<file path="src/rtl/acc_bank_pkg.sv">
// Shared definitions for the accumulator bank: control encoding, load-source codes
// and the select-width helper.
package acc_bank_pkg;

  typedef enum logic {
    CTRL_OFF = 1'b0,
    CTRL_ON  = 1'b1
  } CONTROL;

  localparam int ACC_SRC_X_W = 3;

  typedef enum logic [ACC_SRC_X_W-1:0] {
    ACC_ZERO = 3'd0,
    ACC_ALU  = 3'd1,
    ACC_MEM  = 3'd2,
    ACC_ONE  = 3'd3,
    ACC_INC  = 3'd4,
    ACC_DEC  = 3'd5
  } ACC_SRC_X;

  function automatic int sel_w(input int n);
    return (n > 1) ? $clog2(n) : 1;
  endfunction

endpackage

</file>
<file path="src/rtl/acc_stack.sv">
// LIFO of accumulator values with push, pop and same-cycle swap; reports
// full/empty and single-cycle overflow/underflow strobes for rejected commands.
module acc_stack
  import acc_bank_pkg::*;
#(
  parameter int WIDTH       = 8,
  parameter int STACK_DEPTH = 8
) (
  input  logic             clk,
  input  logic             reset,
  input  logic             push,
  input  logic             pop,
  input  logic [WIDTH-1:0] din,
  output logic [WIDTH-1:0] top,
  output logic             full,
  output logic             empty,
  output logic             overflow,
  output logic             underflow
);

  localparam int DW = $clog2(STACK_DEPTH + 1);
  localparam int IW = $clog2(STACK_DEPTH);

  logic [WIDTH-1:0] mem [STACK_DEPTH];
  logic [DW-1:0]    depth;
  logic [IW-1:0]    wr_idx;
  logic [IW-1:0]    top_idx;

  assign full      = (depth == DW'(STACK_DEPTH));
  assign empty     = (depth == '0);
  assign wr_idx    = depth[IW-1:0];
  assign top_idx   = empty ? '0 : IW'(depth - DW'(1));
  assign top       = mem[top_idx];
  assign overflow  = push && !pop && full;
  // push+pop on an empty stack is rejected as an underflow, not a swap
  assign underflow = pop && empty;

  always_ff @(posedge clk or posedge reset) begin
    if (reset) begin
      depth <= '0;
    end else if (push && !pop && !full) begin
      depth <= depth + DW'(1);
    end else if (pop && !push && !empty) begin
      depth <= depth - DW'(1);
    end
  end

  // storage carries no reset; only depth defines which entries are valid
  always_ff @(posedge clk) begin
    if (push && pop && !empty) begin
      mem[top_idx] <= din;
    end else if (push && !pop && !full) begin
      mem[wr_idx] <= din;
    end
  end

endmodule

</file>
<file path="src/rtl/acc_bank.sv">
// Bank of NUM_ACC accumulators with selectable load source, wrap/saturating
// increment/decrement and a save/restore stack for nested-loop context.
module acc_bank
  import acc_bank_pkg::*;
#(
  parameter int WIDTH       = 8,
  parameter int NUM_ACC     = 4,
  parameter int STACK_DEPTH = 8,
  parameter bit SATURATE    = 1'b0
) (
  input  logic                        clk,
  input  logic                        reset,
  input  logic                        acc_write,
  input  logic [ACC_SRC_X_W-1:0]      acc_src,
  input  logic [sel_w(NUM_ACC)-1:0]   acc_sel,
  input  logic [WIDTH-1:0]            alu_out,
  input  logic [WIDTH-1:0]            mem_out,
  input  logic [WIDTH-1:0]            step,
  input  logic                        push,
  input  logic                        pop,
  input  logic                        err_clr,
  output logic [WIDTH-1:0]            acc_out,
  output logic                        acc_zero,
  output logic                        stack_full,
  output logic                        stack_empty,
  output logic                        stack_err
);

  logic [WIDTH-1:0] acc [NUM_ACC];
  logic             in_range;
  logic [WIDTH-1:0] stack_top;
  logic             overflow;
  logic             underflow;
  logic             pop_ok;
  logic             src_valid;
  logic [WIDTH-1:0] src_val;
  logic [WIDTH-1:0] next_val;
  logic [WIDTH:0]   sum;
  logic [WIDTH:0]   diff;
  ACC_SRC_X         src;

  assign in_range = (32'(acc_sel) < NUM_ACC);
  assign acc_out  = in_range ? acc[acc_sel] : '0;
  assign acc_zero = (acc_out == '0);
  assign src      = ACC_SRC_X'(acc_src);
  assign sum      = {1'b0, acc_out} + {1'b0, step};
  assign diff     = {1'b0, acc_out} - {1'b0, step};
  assign pop_ok   = pop && !stack_empty;

  always_comb begin
    src_valid = 1'b1;
    src_val   = acc_out;
    case (src)
      ACC_ZERO: src_val = '0;
      ACC_ALU:  src_val = alu_out;
      ACC_MEM:  src_val = mem_out;
      ACC_ONE:  src_val = WIDTH'(1);
      ACC_INC:  src_val = (SATURATE && sum[WIDTH])  ? '1 : sum[WIDTH-1:0];
      ACC_DEC:  src_val = (SATURATE && diff[WIDTH]) ? '0 : diff[WIDTH-1:0];
      default:  src_valid = 1'b0;
    endcase
  end

  // an accepted pop (including a swap) overrides acc_write
  assign next_val = pop_ok ? stack_top : src_val;

  always_ff @(posedge clk or posedge reset) begin
    if (reset) begin
      for (int unsigned i = 0; i < NUM_ACC; i++) acc[i] <= '0;
    end else if (in_range && (pop_ok || (acc_write && src_valid))) begin
      acc[acc_sel] <= next_val;
    end
  end

  always_ff @(posedge clk or posedge reset) begin
    if (reset) begin
      stack_err <= 1'b0;
    end else if (overflow || underflow) begin
      stack_err <= 1'b1;
    end else if (err_clr) begin
      stack_err <= 1'b0;
    end
  end

  acc_stack #(
    .WIDTH       (WIDTH),
    .STACK_DEPTH (STACK_DEPTH)
  ) u_stack (
    .clk       (clk),
    .reset     (reset),
    .push      (push),
    .pop       (pop),
    .din       (acc_out),
    .top       (stack_top),
    .full      (stack_full),
    .empty     (stack_empty),
    .overflow  (overflow),
    .underflow (underflow)
  );

endmodule

</file>
<file path="config.mk">
export PLATFORM = ihp-sg13g2
export DESIGN_NAME = acc_bank
export DESIGN_NICKNAME = d
export VERILOG_FILES = /design/src/rtl/acc_bank_pkg.sv /design/src/rtl/acc_stack.sv /design/src/rtl/acc_bank.sv
export SDC_FILE = /design/constraint.sdc
export NUM_CORES = 1
export LEC_CHECK = 0
export ABC_CLOCK_PERIOD_IN_PS = 5500
export BUFFER_PORTS_ARGS = -buffer_cell sg13g2_buf_1
export CAP_MARGIN = 20
export CORE_ASPECT_RATIO = 0.75
export CORE_MARGIN = 20
export CORE_UTILIZATION = 30
export DETAILED_ROUTE_END_ITERATION = 10
export PLACE_DENSITY = 0.52
export SLEW_MARGIN = 40
export SYNTH_ARGS = -nofsm -noshare
export SYNTH_HDL_FRONTEND = slang
export SYNTH_SLANG_ARGS = --single-unit
</file>
<file path="constraint.sdc">
create_clock -name clk -period 5.5 [get_ports clk]
set_input_delay 1.1 -clock clk [delete_from_list [all_inputs] [get_ports clk]]
set_output_delay 1.1 -clock clk [all_outputs]
set_load 0.005 [all_outputs]
</file>
**Word-level counts from Yosys, hierarchy flattened**

Memory sizes are Yosys's and may differ from the RTL's.
Cells that the tools add are included.

- $lt $le $gt $ge: 2
- Reductions and logical operators: 24
- Add/sub/neg operators: 4
- Muxes and demuxes: 22
- Divide/modulo/power cells: 0
- Multiply operators: 0
- Shift-type cells: 0
- Eq/ne operators: 6
- Bitwise gates (word level): 1

Operators by type and width:

| kind | count |
|---|---|
| $pmux 8 s6 | 1 |
| $mux 8 | 5 |
| $bwmux 32 | 1 |
| $bmux 8 s2 | 1 |
| $demux 8 s2 | 1 |
| $logic_and 1x1->1 | 11 |
| $mux 1 | 9 |
| $add 8x8->8 | 1 |
| $logic_not 8->1 | 1 |
| $mux 4 | 2 |
| $reduce_or 8->1 | 1 |
| $sub 8x8->8 | 1 |
| $eq 3x2->1 const B | 2 |
| $eq 3x3->1 const B | 2 |
| $mux 3 | 2 |
| $reduce_or 6->1 | 1 |
| $add 4x1->4 const B | 1 |
| $eq 4x4->1 const B | 1 |
| $logic_not 1->1 | 4 |
| $logic_not 4->1 | 1 |
| $reduce_bool 2->1 | 2 |
| $sub 4x1->4 const B | 1 |
| $eq 3x1->1 const B | 1 |
| $ge 3x3->1 const B | 1 |
| 4 further kinds | 5 |

- Flip-flop bits (word level): 37
- Bits in writable memories: 64
- Bits of input ports: 35
- Output and inout port bits: 12
- Memories: 1
- Bits in latches: 0
- Bits in read-only memories: 0
- Word-level logic and storage cells: 66

Memory list:

| name | words | bits a word | rd ports | clocked after Yosys merged registers in | write ports | line | text |
|---|---|---|---|---|---|---|---|
| u_stack.mem | 8 | 8 | 1 | 0 | 1 | acc_stack.sv:24 | `logic [WIDTH-1:0] mem [STACK_DEPTH];` |

**Logic depth before layout (Yosys ltp)**

Gate-level depths: netlist (run 1).

- Depth in word-level cells: 8
- Mapped depth: 13
- Mapped depth without buffers: 9

**By module**

From an unflattened synthesis (run 1), not the netlist that was laid out.

- Cells, all modules: 628
- Area total of the unflattened synthesis: 11,319.6 sq um

Modules (own cells, without submodules):

| module | cells each | times used | area each (sq um) | seq. area each (sq um) |
|---|---|---|---|---|
| acc_stack | 270 | 1 | 6,210.6 | 3,331.2 |
| acc_bank | 358 | 1 | 5,109.0 | 1,616.6 |

**Worst setup path after synthesis (run 1)**

OpenSTA, ideal clock, no wires.

- Kind: input -> output
- Start: input acc_sel[0]
- End: output acc_zero
- Stages on the path: 8
- Data required time: 4,400 ps
- Setup slack: 2,110 ps
- Buffers on the path: 5
- Data arrival time: 2,290 ps
- Cells stage by stage: buf_2 buf_2 mux4_1 buf_1 buf_1 buf_1 nor4_1 and2_1

- Longest elaborated chain between the ends: 5

RTL lines:

| element | line | text |
|---|---|---|
| start, declared | acc_bank.sv:15 | `input logic [sel_w(NUM_ACC)-1:0] acc_sel,` |
| $not 2->3 (not written as such) | acc_bank.sv:43 | `assign acc_out = in_range ? acc[acc_sel] : '0;` |
| $bmux 8 s2 | acc_bank.sv:43 |  |
| $mux 8 (not written as such) (2 in a row) | acc_bank.sv:43 |  |
| via acc_out[5] | acc_bank.sv:22 | `output logic [WIDTH-1:0] acc_out,` |
| $logic_not 8->1 | acc_bank.sv:44 | `assign acc_zero = (acc_out == '0);` |
| end, declared | acc_bank.sv:23 | `output logic acc_zero,` |

The timed path passes the listed nets, and every way through them passes these cells. The select of a mux whose other input is x is not followed.

**Worst setup path in the final report (run 1)**

- Start: input acc_sel[0]
- End: output acc_zero

- Longest elaborated chain between the ends: 5

RTL lines:

| element | line |
|---|---|
| $not 2->3 (not written as such) | acc_bank.sv:43 |
| $bmux 8 s2 | acc_bank.sv:43 |
| $mux 8 (not written as such) (2 in a row) | acc_bank.sv:43 |
| $logic_not 8->1 | acc_bank.sv:44 |

Every way passes these cells. The select of a mux whose other input is x is not followed.

==> impl_metrics.csv, run 1 <==
group,metric,value,unit
synthesis,seq_area_frac_synth,0.460,
placed_design,gp_congestion,0.480,
power,p_per_area,267,mW/mm^2
clocking,cts_max_level,4,
cells_and_area,final_cell_mix,"dfrbpq_1, buf_1, mux2_1",
setup_path,crit_chain,"buf_1 > buf_1 > mux4_1 > nor4_1 > and2_1 > buf_1",
die,taps,0,
routing,wl_metal4,611,um
placed_design,portBuffers,46,
routing,first_pass_iters,5,
global_route,use_metal4,0,
power,clkPwrFrac,0.207,
clocking,cts_hold_buf,0,
status,violations,"max-fanout violations",
synthesis,synth_area,0.0108,sq mm
die,die_area,0.0528,sq mm
timing,slew_headroom,0.570,
power,power.switching,905,uW
placed_design,dp.final_hpwl,20000,um
timing,rsz0062_at_grt,"false",
global_route,grt_pass1_wl,37600,um
timing,hold_slack,0.286,ns
flow_run,cap_viol_max_count,0,
die,die_h,204,um
power,power_leakage,1460,nW
cells_and_area,final_util,0.354,
routing,vias_per_cell,6.51,
routing,route.detailed.drc,0,
timing,fin_crit,3.49,ns
timing,worstMarginPinSlew,1.08,ns
routing,wl_metal3,12500,um
setup_path,worstPathArrival,2.39,ns
cells_and_area,area_delta_synth_final,13.9,%
setup_path,path_max_fanout,7,
setup_path,critPathRequiredTime,4.40,ns
min_path,hold_path.class,"reg2reg",
timing,fmax,287,MHz
synthesis,yosysWarnings,1,
clocking,cts.clk_slew.worst_paths,0.03,ns
global_route,overflow,0,
routing,first_iter_violations,202,
setup_path,cp_common_cell,"buf_1",
synthesis,ys_seq_elements,101,
setup_path,end_kind,"output port",
clocking,cts_buffers,17,
cells_and_area,drive_gt1_frac,0.0230,
synthesis,synthCells,609,
synthesis,ys_types,31,
die,ios,47,
clocking,clockBufferDepth,2,
synthesis,syn_area_per_cell,17.7,sq um
clocking,clock_latency,0.30,ns
cells_and_area,fill_cells,2212,
setup_path,crit_type,"in2out",
die,row_count,42,
routing,wl_per_cell,34.0,um
cells_and_area,antenna_cells,0,
die,initial_core_util,0.310,
timing,tns,0,ns
global_route,groute.usage.overall,0.0636,
timing,slew_violations,0,
clocking,cts_sinks,101,
global_route,grt_most_used_layer,"Metal2",
status,status,"finished, violations left",
routing,drt_wl_total,25100,um
clocking,ctsRootBufferMaster,"buf_8",
power,pwr-share-comb,0.307,
routing,detail-route-antenna-nets,0,
global_route,metal2_usage,0.142,
power,internal-power,2.37,mW
timing,setup_viol_count_final,0,
timing,clock_skew,0.00733,ns
setup_path,cpPeakStageDelay,0.36,ns
power,peakVddDrop,1.99,mV
global_route,grt_pass1_vias,5081,
power,swShare,0.276,
setup_path,critPathSlowestCell,"mux4_1",
routing,num_vias,4820,
clocking,post_cts_resized,0,
setup_path,start_kind,"input pin",
routing,wl_metal2,12000,um
global_route,metal3_usage,0.115,
cells_and_area,layout_commonest_cell,"dfrbpq_1",
timing,final-hold-violation-count,0,
clocking,cts_setup_buffers,0,
power,power_frac_seq,0.486,
die,core_area,0.0347,sq mm
global_route,antenna_found_initial,0,
timing,fin_crit_sh,0.634,
timing,drv_fanout,1,
die,die-width,259,um
global_route,grt_max_degree,17,
cells_and_area,nNetsFinal,766,
synthesis,synth-main-ff-cell,"dfrbpq_1",
clocking,cts_tree,"done",
## final timing paths
kind,depth (start not counted),slack [ns],start,endpoint
max,6,2.01,acc_sel[0],acc_zero
min,2,0.29,u_stack.mem[6][4],u_stack.mem[6][4]
max reg2reg,7,3.30,u_stack.depth[2],u_stack.mem[6][0]
min reg2reg,2,0.29,u_stack.mem[6][4],u_stack.mem[6][4]
max in group asynchronous,4,3.90,reset,acc[9]
min in group asynchronous,2,1.11,reset,acc[17]
## cells in the mapped netlist (5+ instances only)
| cell | count | area, sq um |
|---|---|---|
| a21oi_1 | 30 | 272 |
| and2_1 | 17 | 154 |
| nand3b_1 | 6 | 76.2 |
| o21ai_1 | 45 | 408 |
| nor2b_1 | 12 | 109 |
| nand2b_1 | 18 | 163 |
| nor3_1 | 19 | 172 |
| a221oi_1 | 19 | 276 |
| xnor2_1 | 12 | 174 |
| a21o_1 | 6 | 76.2 |
| dfrbpq_1 | 101 | 4950 |
| inv_1 | 17 | 92.5 |
| mux2_1 | 83 | 1510 |
| nand3_1 | 12 | 109 |
| mux4_1 | 14 | 533 |
| or2_1 | 8 | 72.6 |
| nor2_1 | 46 | 334 |
| nand2_1 | 50 | 363 |
| buf_1 | 46 | 334 |
| and4_1 | 5 | 72.6 |
| a22oi_1 | 20 | 217 |
## stage by stage
step	cells	instance area, sq um	worst slack [ns]	total power [mW]
6_report	740	12300	2.01	3.28
5_1_grt	740	12300	1.94	3.44
4_1_cts	740	12300	2.01	3.29
3_5_place_dp	712	11500	2.01	2.61
3_3_place_gp	712	11500	2.04	2.59
2_1_floorplan	672	11200	2.11	2.30
## power by group through the flow
| stage | logic [mW] | clock network (mW) | registers, mW |
|---|---|---|---|
| after floorplan | 0.755 | 0 | 1.55 |
| after global placement | 0.991 | 0 | 1.60 |
| after detailed placement | 1.00 | 0 | 1.60 |
| after CTS | 1.01 | 0.688 | 1.59 |
| after global routing | 1.10 | 0.711 | 1.62 |
| final | 1.01 | 0.679 | 1.59 |
## critical path: cells and delay by family
kind                   cells  cell delay, ns
buffers and inverters      3            0.59
multiplexers               1            0.36
AND/OR/NAND/NOR            2            0.33
## layer usage
layer	vias up	part of all wire
Metal4	0	0.024
Metal1	2449	-
Metal3	125	0.50
Metal5	-	0
Metal2	2246	0.48
## cells by family after synthesis
kind of cell | after synthesis | synth area share
compound gates | 120 | 0.116
xor+xnor | 15 | 0.0202
buf+inv | 71 | 0.0506
flops | 101 | 0.460
mux | 97 | 0.189
other cells | 1 | 0.000674
simple gates | 204 | 0.163
## sequential cells by signal, indices dropped and copies added (netlist names)
signal         count
stack_err          1
acc               32
u_stack.depth      4
u_stack.mem       64
## layout make-up
type / count / area [sq um] / share of cell area
clock buffers: 17 / 749 / 0.0611
clock inverters: 11 / 59.9 / 0.00488
inverters: 17 / 92.5 / 0.00755
multi-input cells: 436 / 5260 / 0.429
flip-flops and latches: 101 / 4950 / 0.404
tie cells: 64 / 464 / 0.0379
repair buffers: 94 / 682 / 0.0556
Power figures use the tool's default switching activity.
==> run 2, diff against run 1 <==
--- a/config.mk
+++ b/config.mk
@@ -5,14 +5,15 @@
 export SDC_FILE = /design/constraint.sdc
 export NUM_CORES = 1
 export LEC_CHECK = 0
-export ABC_CLOCK_PERIOD_IN_PS = 5500
+export ABC_AREA = 1
+export ABC_CLOCK_PERIOD_IN_PS = 3200
 export BUFFER_PORTS_ARGS = -buffer_cell sg13g2_buf_1
 export CAP_MARGIN = 20
 export CORE_ASPECT_RATIO = 0.75
 export CORE_MARGIN = 20
 export CORE_UTILIZATION = 30
 export DETAILED_ROUTE_END_ITERATION = 10
-export PLACE_DENSITY = 0.52
+export PLACE_DENSITY = 0.54
 export SLEW_MARGIN = 40
 export SYNTH_ARGS = -nofsm -noshare
 export SYNTH_HDL_FRONTEND = slang
==> constraint.sdc (replaced) <==
create_clock -name clk -period 3.2 [get_ports clk]
set_input_delay 0.64 -clock clk [delete_from_list [all_inputs] [get_ports clk]]
set_output_delay 0.64 -clock clk [all_outputs]
set_load 0.005 [all_outputs]
==> impl_metrics.csv, run 2 <==
group,metric,value,unit
status,status,"finished, violations left",
status,violations,"max-fanout violations",
clocking,clockBufferDepth,2,
cells_and_area,largest_register_ffs,64,
placed_design,pre_cts_ws,0.678,ns
cells_and_area,final_util,0.356,
setup_path,crit_chain,"buf_1 > nor2_2 > buf_1 > a22oi_1 > nand3_1 > inv_1 > nand4_1 > nor2_1 > buf_1",
routing,wl_per_cell,26.8,um
global_route,groute.usage.overall,0.0593,
placed_design,place_area,0.0109,sq mm
cells_and_area,layout_commonest_cell,"nand2_1",
setup_path,crit_type,"in2out",
timing,slew_headroom,0.808,
synthesis,yosysWarnings,1,
min_path,whs_path_depth,2,
synthesis,netlist.area_leader.share,0.486,
die,die-width,253,um
cells_and_area,final_cell_mix,"nand2_1, o21ai_1, dfrbpq_1",
timing,setup_viol_count_final,0,
global_route,grt_pass1_wl,34000,um
routing,num_vias,4813,
setup_path,worstPathArrival,1.89,ns
routing,first_pass_iters,4,
timing,final-hold-violation-count,0,
clocking,clock_latency,0.30,ns
die,die_area,0.0505,sq mm
timing,fin_crit,2.53,ns
timing,slew_violations,0,
routing,route.detailed.drc,0,
setup_path,r2r-start,"u_stack.depth[0]",
clocking,cts_sinks,101,
timing,clock_skew,0.00335,ns
synthesis,synth-main-ff-cell,"dfrbpq_1",
cells_and_area,area_delta_synth_final,15.0,%
routing,drt_wl_total,22600,um
min_path,hold_path.class,"reg2reg",
timing,drv_fanout,1,
synthesis,synth_area_leaders,"dfrbpq_1, nand2_1, o21ai_1, a21oi_1, inv_1",
clocking,cts_buffers,17,
cells_and_area,reg.largest.list,"u_stack.mem: 64 flops, acc: 32 flops, u_stack.depth: 4 flops",
routing,wl_metal2,10100,um
routing,first_iter_violations,212,
timing,fin_crit_sh,0.789,
setup_path,reg2reg_slack,0.83,ns
global_route,grt_pass1_vias,5078,
die,initial_core_util,0.309,
global_route,antenna_found_initial,0,
setup_path,ff2ff_path_depth,12,
timing,worstMarginPinSlew,0.480,ns
clocking,cts.clk_slew.worst_paths,0.03,ns
routing,vias_per_cell,5.71,
clocking,cts_setup_buffers,0,
die,row_count,41,
clocking,post_cts_resized,0,
placed_design,portBuffers,46,
timing,hold_slack,0.286,ns
power,peakVddDrop,6.05,mV
timing,fin_ws,0.674,ns
cells_and_area,nNetsFinal,869,
synthesis,synth.largest_area_cell,"dfrbpq_1",
routing,wl_metal3,12200,um
synthesis,seq_area_frac_synth,0.486,
cells_and_area,final_cell_area,0.0117,sq mm
timing,rsz0062_at_grt,"false",
min_path,holdPathEnd,"u_stack.mem[1][2]",
cells_and_area,antenna_cells,0,
routing,wl_metal4,218,um
placed_design,dp.final_hpwl,17700,um
cells_and_area,top_register,"u_stack.mem",
clocking,cts_tree,"done",
min_path,hold_start,"u_stack.mem[1][2]",
clocking,ctsRootBufferMaster,"buf_8",
placed_design,gp_congestion,0.506,
synthesis,syn_area_per_cell,14.7,sq um
timing,tns,0,ns
timing,fmax,396,MHz
setup_path,critPathSlowestCell,"nand3_1",
synthesis,ys_seq_elements,101,
power,power_leakage,1370,nW
power,p_per_area,489,mW/mm^2
synthesis,synthCells,695,
setup_path,cpPeakStageDelay,0.22,ns
routing,highest_layer,"Metal4",
setup_path,cp_common_cell,"buf_1",
global_route,grt_max_degree,17,
synthesis,yosysMostFrequentCell,"nand2_1",
die,die_h,200,um
setup_path,start_kind,"input pin",
die,ios,47,
setup_path,path_max_fanout,8,
clocking,cts_hold_buf,0,
cells_and_area,drive_gt1_frac,0.0617,
die,taps,0,
synthesis,ys_types,31,
setup_path,end_kind,"output port",
routing,detail-route-antenna-nets,0,
synthesis,synth_area,0.0102,sq mm
die,core_area,0.0330,sq mm
flow_run,cap_viol_max_count,0,
setup_path,reg2reg_to,"acc[8]",
synthesis,netlist_top_cells_count,"nand2_1, o21ai_1, dfrbpq_1",
clocking,cts_max_level,4,
setup_path,critPathRequiredTime,2.56,ns
global_route,overflow,0,
run 2: changes by cell type after synthesis, sizes merged, moves of 7 or more:
cell	previous run	this run
nand2	50	159
mux2	83	9
o21ai	45	106
inv	17	64
a21oi	30	51
nand3	12	33
buf	54	37
a221oi	19	3
and2	17	2
nor3	19	4
mux4	14	0
or2	8	1
run 2: cell families (layout without fill, tap and decap cells):
family | Yosys count | in the layout | share of synthesized area
AO/OA/AOI/OAI | 175 | 175 | 0.161
AND/OR/NAND/NOR | 292 | 292 | 0.238
XOR/XNOR | 16 | 16 | 0.0228
buffers and inverters | 101 | 186 | 0.0767
multiplexers | 9 | 9 | 0.0160
other | 1 | 64 | 0.000712
flip-flops | 101 | 101 | 0.486
run 2: final cells by class:
| cell class | instances | area [sq um] |
|---|---|---|
| inverter | 64 | 359 |
| fill | 2180 | 21200 |
| multi-input combinational | 492 | 4450 |
| tie | 64 | 464 |
| timing repair buffer | 94 | 682 |
| clock buffer | 17 | 749 |
| sequential | 101 | 4950 |
| clock inverter | 11 | 59.9 |
run 2: power breakdown:
part           switching (mW)  total [mW]  internal (mW)
registers               0.205        2.68           2.48
logic                    1.25        1.91          0.658
clock network           0.384        1.14          0.758
total                    1.84        5.73           3.89
run 2: worst max path at each step:
stage          slack, ns  endpoint  startpoint
2_1_floorplan       1.12  acc_zero  acc_sel[1]
3_3_place_gp        0.76  acc_zero  acc_sel[0]
3_5_place_dp        0.68  acc_zero  acc_sel[0]
4_1_cts             0.67  acc_zero  acc_sel[0]
5_1_grt             0.50  acc_zero  acc_sel[0]
6_report            0.67  acc_zero  acc_sel[0]
run 2: metrics by stage:
step	total power [mW]	std cells
2_1_floorplan	4.02	758
3_3_place_gp	4.59	815
3_5_place_dp	4.59	815
4_1_cts	5.75	843
5_1_grt	6.08	843
6_report	5.73	843
run 2: worst max-delay path, delay by kind of cell:
kind / cells / cell delay [ns]
AND/OR/NAND/NOR: 4 / 0.56
buffers and inverters: 4 / 0.54
AO/OA/AOI/OAI: 1 / 0.13
run 2: layer usage:
layer / vias to the layer above / global-route usage
Metal1: 2577 / -
Metal2: 2192 / 0.119
Metal3: 44 / 0.117
Metal4: 0 / 0
Metal5: - / 0
==> run 3, diff against run 2 <==
--- a/config.mk
+++ b/config.mk
@@ -5,15 +5,15 @@
 export SDC_FILE = /design/constraint.sdc
 export NUM_CORES = 1
 export LEC_CHECK = 0
-export ABC_AREA = 1
-export ABC_CLOCK_PERIOD_IN_PS = 3200
+export ABC_AREA = 0
+export ABC_CLOCK_PERIOD_IN_PS = 2400
 export BUFFER_PORTS_ARGS = -buffer_cell sg13g2_buf_1
 export CAP_MARGIN = 20
 export CORE_ASPECT_RATIO = 0.75
 export CORE_MARGIN = 20
 export CORE_UTILIZATION = 30
 export DETAILED_ROUTE_END_ITERATION = 10
-export PLACE_DENSITY = 0.54
+export PLACE_DENSITY = 0.52
 export SLEW_MARGIN = 40
 export SYNTH_ARGS = -nofsm -noshare
 export SYNTH_HDL_FRONTEND = slang
==> constraint.sdc (replaced) <==
create_clock -name clk -period 2.4 [get_ports clk]
set_input_delay 0.48 -clock clk [delete_from_list [all_inputs] [get_ports clk]]
set_output_delay 0.48 -clock clk [all_outputs]
set_load 0.005 [all_outputs]
==> impl_metrics.csv, run 3 (synthesized netlist as in run 1, its figures left out) <==
group,metric,value,unit
setup_path,ff2ff_path_depth,8,
routing,wl_metal4,632,um
timing,drv_fanout,1,
min_path,holdPathEnd,"acc[6]",
clocking,cts.clk_slew.worst_paths,0.03,ns
global_route,grt_pass1_wl,37500,um
timing,hold_slack,0.285,ns
timing,fin_crit,2.20,ns
routing,vias_per_cell,6.44,
setup_path,r2r-start,"acc[25]",
setup_path,cp_common_cell,"buf_1",
cells_and_area,antenna_cells,0,
routing,first_pass_iters,4,
setup_path,cpPeakStageDelay,0.26,ns
clocking,clock_latency,0.30,ns
global_route,grt_pass1_vias,5177,
min_path,hold_path.class,"reg2reg",
timing,fin_crit_sh,0.919,
status,violations,"max-fanout violations",
routing,route.detailed.drc,0,
setup_path,end_kind,"output port",
die,core_area,0.0347,sq mm
setup_path,reg2reg_slack,0.49,ns
setup_path,start_kind,"input pin",
timing,worstMarginPinSlew,0.455,ns
clocking,post_cts_resized,0,
cells_and_area,reg.largest.list,"u_stack.mem: 64 flops, acc: 32 flops, u_stack.depth: 4 flops",
clocking,ctsRootBufferMaster,"buf_8",
routing,wl_metal3,12400,um
status,status,"finished, violations left",
global_route,groute.usage.overall,0.0635,
die,ios,47,
global_route,grt_max_degree,17,
power,power_leakage,1460,nW
power,swShare,0.274,
min_path,whs_path_depth,2,
cells_and_area,layout_commonest_cell,"buf_1",
power,internal-power,5.47,mW
flow_run,cap_viol_max_count,0,
power,power_frac_seq,0.483,
power,clkPwrFrac,0.203,
clocking,cts_sinks,101,
timing,rsz0062_at_grt,"false",
power,peakVddDrop,12.0,mV
routing,detail-route-antenna-nets,0,
power,p_per_area,605,mW/mm^2
die,die_area,0.0528,sq mm
global_route,overflow,0,
cells_and_area,top_register,"u_stack.mem",
timing,fin_ws,0.195,ns
clocking,clockBufferDepth,2,
placed_design,pre_cts_ws,-0.0113,ns
timing,final-hold-violation-count,0,
power,pwr-share-comb,0.313,
setup_path,critPathRequiredTime,1.92,ns
timing,clock_skew,0.00843,ns
min_path,hold_start,"acc[6]",
placed_design,dp.final_hpwl,19700,um
setup_path,crit_chain,"buf_1 > buf_2 > buf_1 > mux4_1 > nor4_1 > and2_1 > buf_1",
placed_design,portBuffers,46,
cells_and_area,area_delta_synth_final,15.8,%
clocking,cts_hold_buf,0,
clocking,cts_setup_buffers,0,
placed_design,gp_congestion,0.469,
timing,fmax,454,MHz
routing,drt_wl_total,24700,um
die,die_h,204,um
die,initial_core_util,0.310,
global_route,antenna_found_initial,0,
cells_and_area,nNetsFinal,788,
timing,setup_viol_count_final,0,
routing,wl_metal2,11700,um
clocking,cts_buffers,17,
setup_path,crit_type,"in2out",
die,die-width,259,um
die,row_count,42,
timing,slew_headroom,0.819,
cells_and_area,drive_gt1_frac,0.0341,
clocking,cts_max_level,4,
setup_path,worstPathArrival,1.72,ns
cells_and_area,largest_register_ffs,64,
routing,num_vias,4907,
clocking,cts_tree,"done",
setup_path,critPathSlowestCell,"mux4_1",
die,taps,0,
routing,wl_per_cell,32.5,um
setup_path,path_max_fanout,6,
timing,slew_violations,0,
routing,first_iter_violations,224,
setup_path,reg2reg_to,"acc[21]",
cells_and_area,final_cell_mix,"buf_1, dfrbpq_1, mux2_1",
power,power.switching,2.07,mW
==> run 3: cell types whose count changed in the layout (fill, tap and decap cells not counted), sizes merged, moves of 14 or more <==
| cell | before | now |
|---|---|---|
| nand3 | 33 | 12 |
| buf | 111 | 133 |
| a221oi | 3 | 19 |
| mux2 | 9 | 83 |
| inv | 75 | 28 |
| nand2 | 159 | 50 |
| o21ai | 106 | 45 |
| nor3 | 4 | 19 |
| mux4 | 0 | 14 |
| a21oi | 51 | 30 |
| and2 | 2 | 17 |
==> run 3: power by group through the flow <==
stage               clock network (mW)  registers [mW]  logic, mW
global placement                     0            3.65       2.33
finish                            1.53            3.64       2.36
detailed placement                   0            3.67       2.36
CTS                               1.57            3.65       2.38
floorplan                            0            3.55       1.73
global route                      1.62            3.70       2.61
==> run 3: cell type report <==
| type | instances | area (sq um) |
|---|---|---|
| tie cells | 64 | 464 |
| clock buffers | 17 | 749 |
| inverters | 17 | 92.5 |
| multi-input cells | 436 | 5260 |
| fillers | 2189 | 22200 |
| clock inverters | 11 | 59.9 |
| repair buffers | 116 | 887 |
| flip-flops and latches | 101 | 4950 |
==> run 3: through the flow <==
stage	std cells	total power [mW]	instance area [sq um]	util	TNS, ns
detailed placement	734	6.02	11700	0.336	-0.0113
floorplan	672	5.28	11200	-	0
CTS	762	7.59	12500	0.359	0
global placement	734	5.98	11700	0.336	0
finish	762	7.54	12500	0.359	0
global route	762	7.94	12500	0.359	0
==> run 3: metal layers <==
| layer | global-route usage | part of all wire | vias to the layer above |
|---|---|---|---|
| Metal5 | 0 | 0.0013 | - |
| Metal4 | 0.000571 | 0.026 | 6 |
| Metal3 | 0.116 | 0.50 | 119 |
| Metal2 | 0.139 | 0.47 | 2299 |
| Metal1 | - | - | 2483 |
==> run 3: worst max-delay path: cells and delay by family <==
| family | cells | cell delay [ns] |
|---|---|---|
| AND/OR/NAND/NOR | 2 | 0.37 |
| buffers and inverters | 4 | 0.60 |
| multiplexers | 1 | 0.26 |
==> run 3: how the worst max path moves through the flow <==
| stage | startpoint | to | cells after the start |
|---|---|---|---|
| global route | acc_sel[1] | acc_zero | 7 |
| global placement | acc_sel[0] | acc[31] | 11 |
| CTS | acc_sel[1] | acc_zero | 7 |
| floorplan | acc_sel[0] | acc_zero | 8 |
| detailed placement | acc_src[1] | acc[21] | 10 |
| finish | acc_sel[1] | acc_zero | 7 |
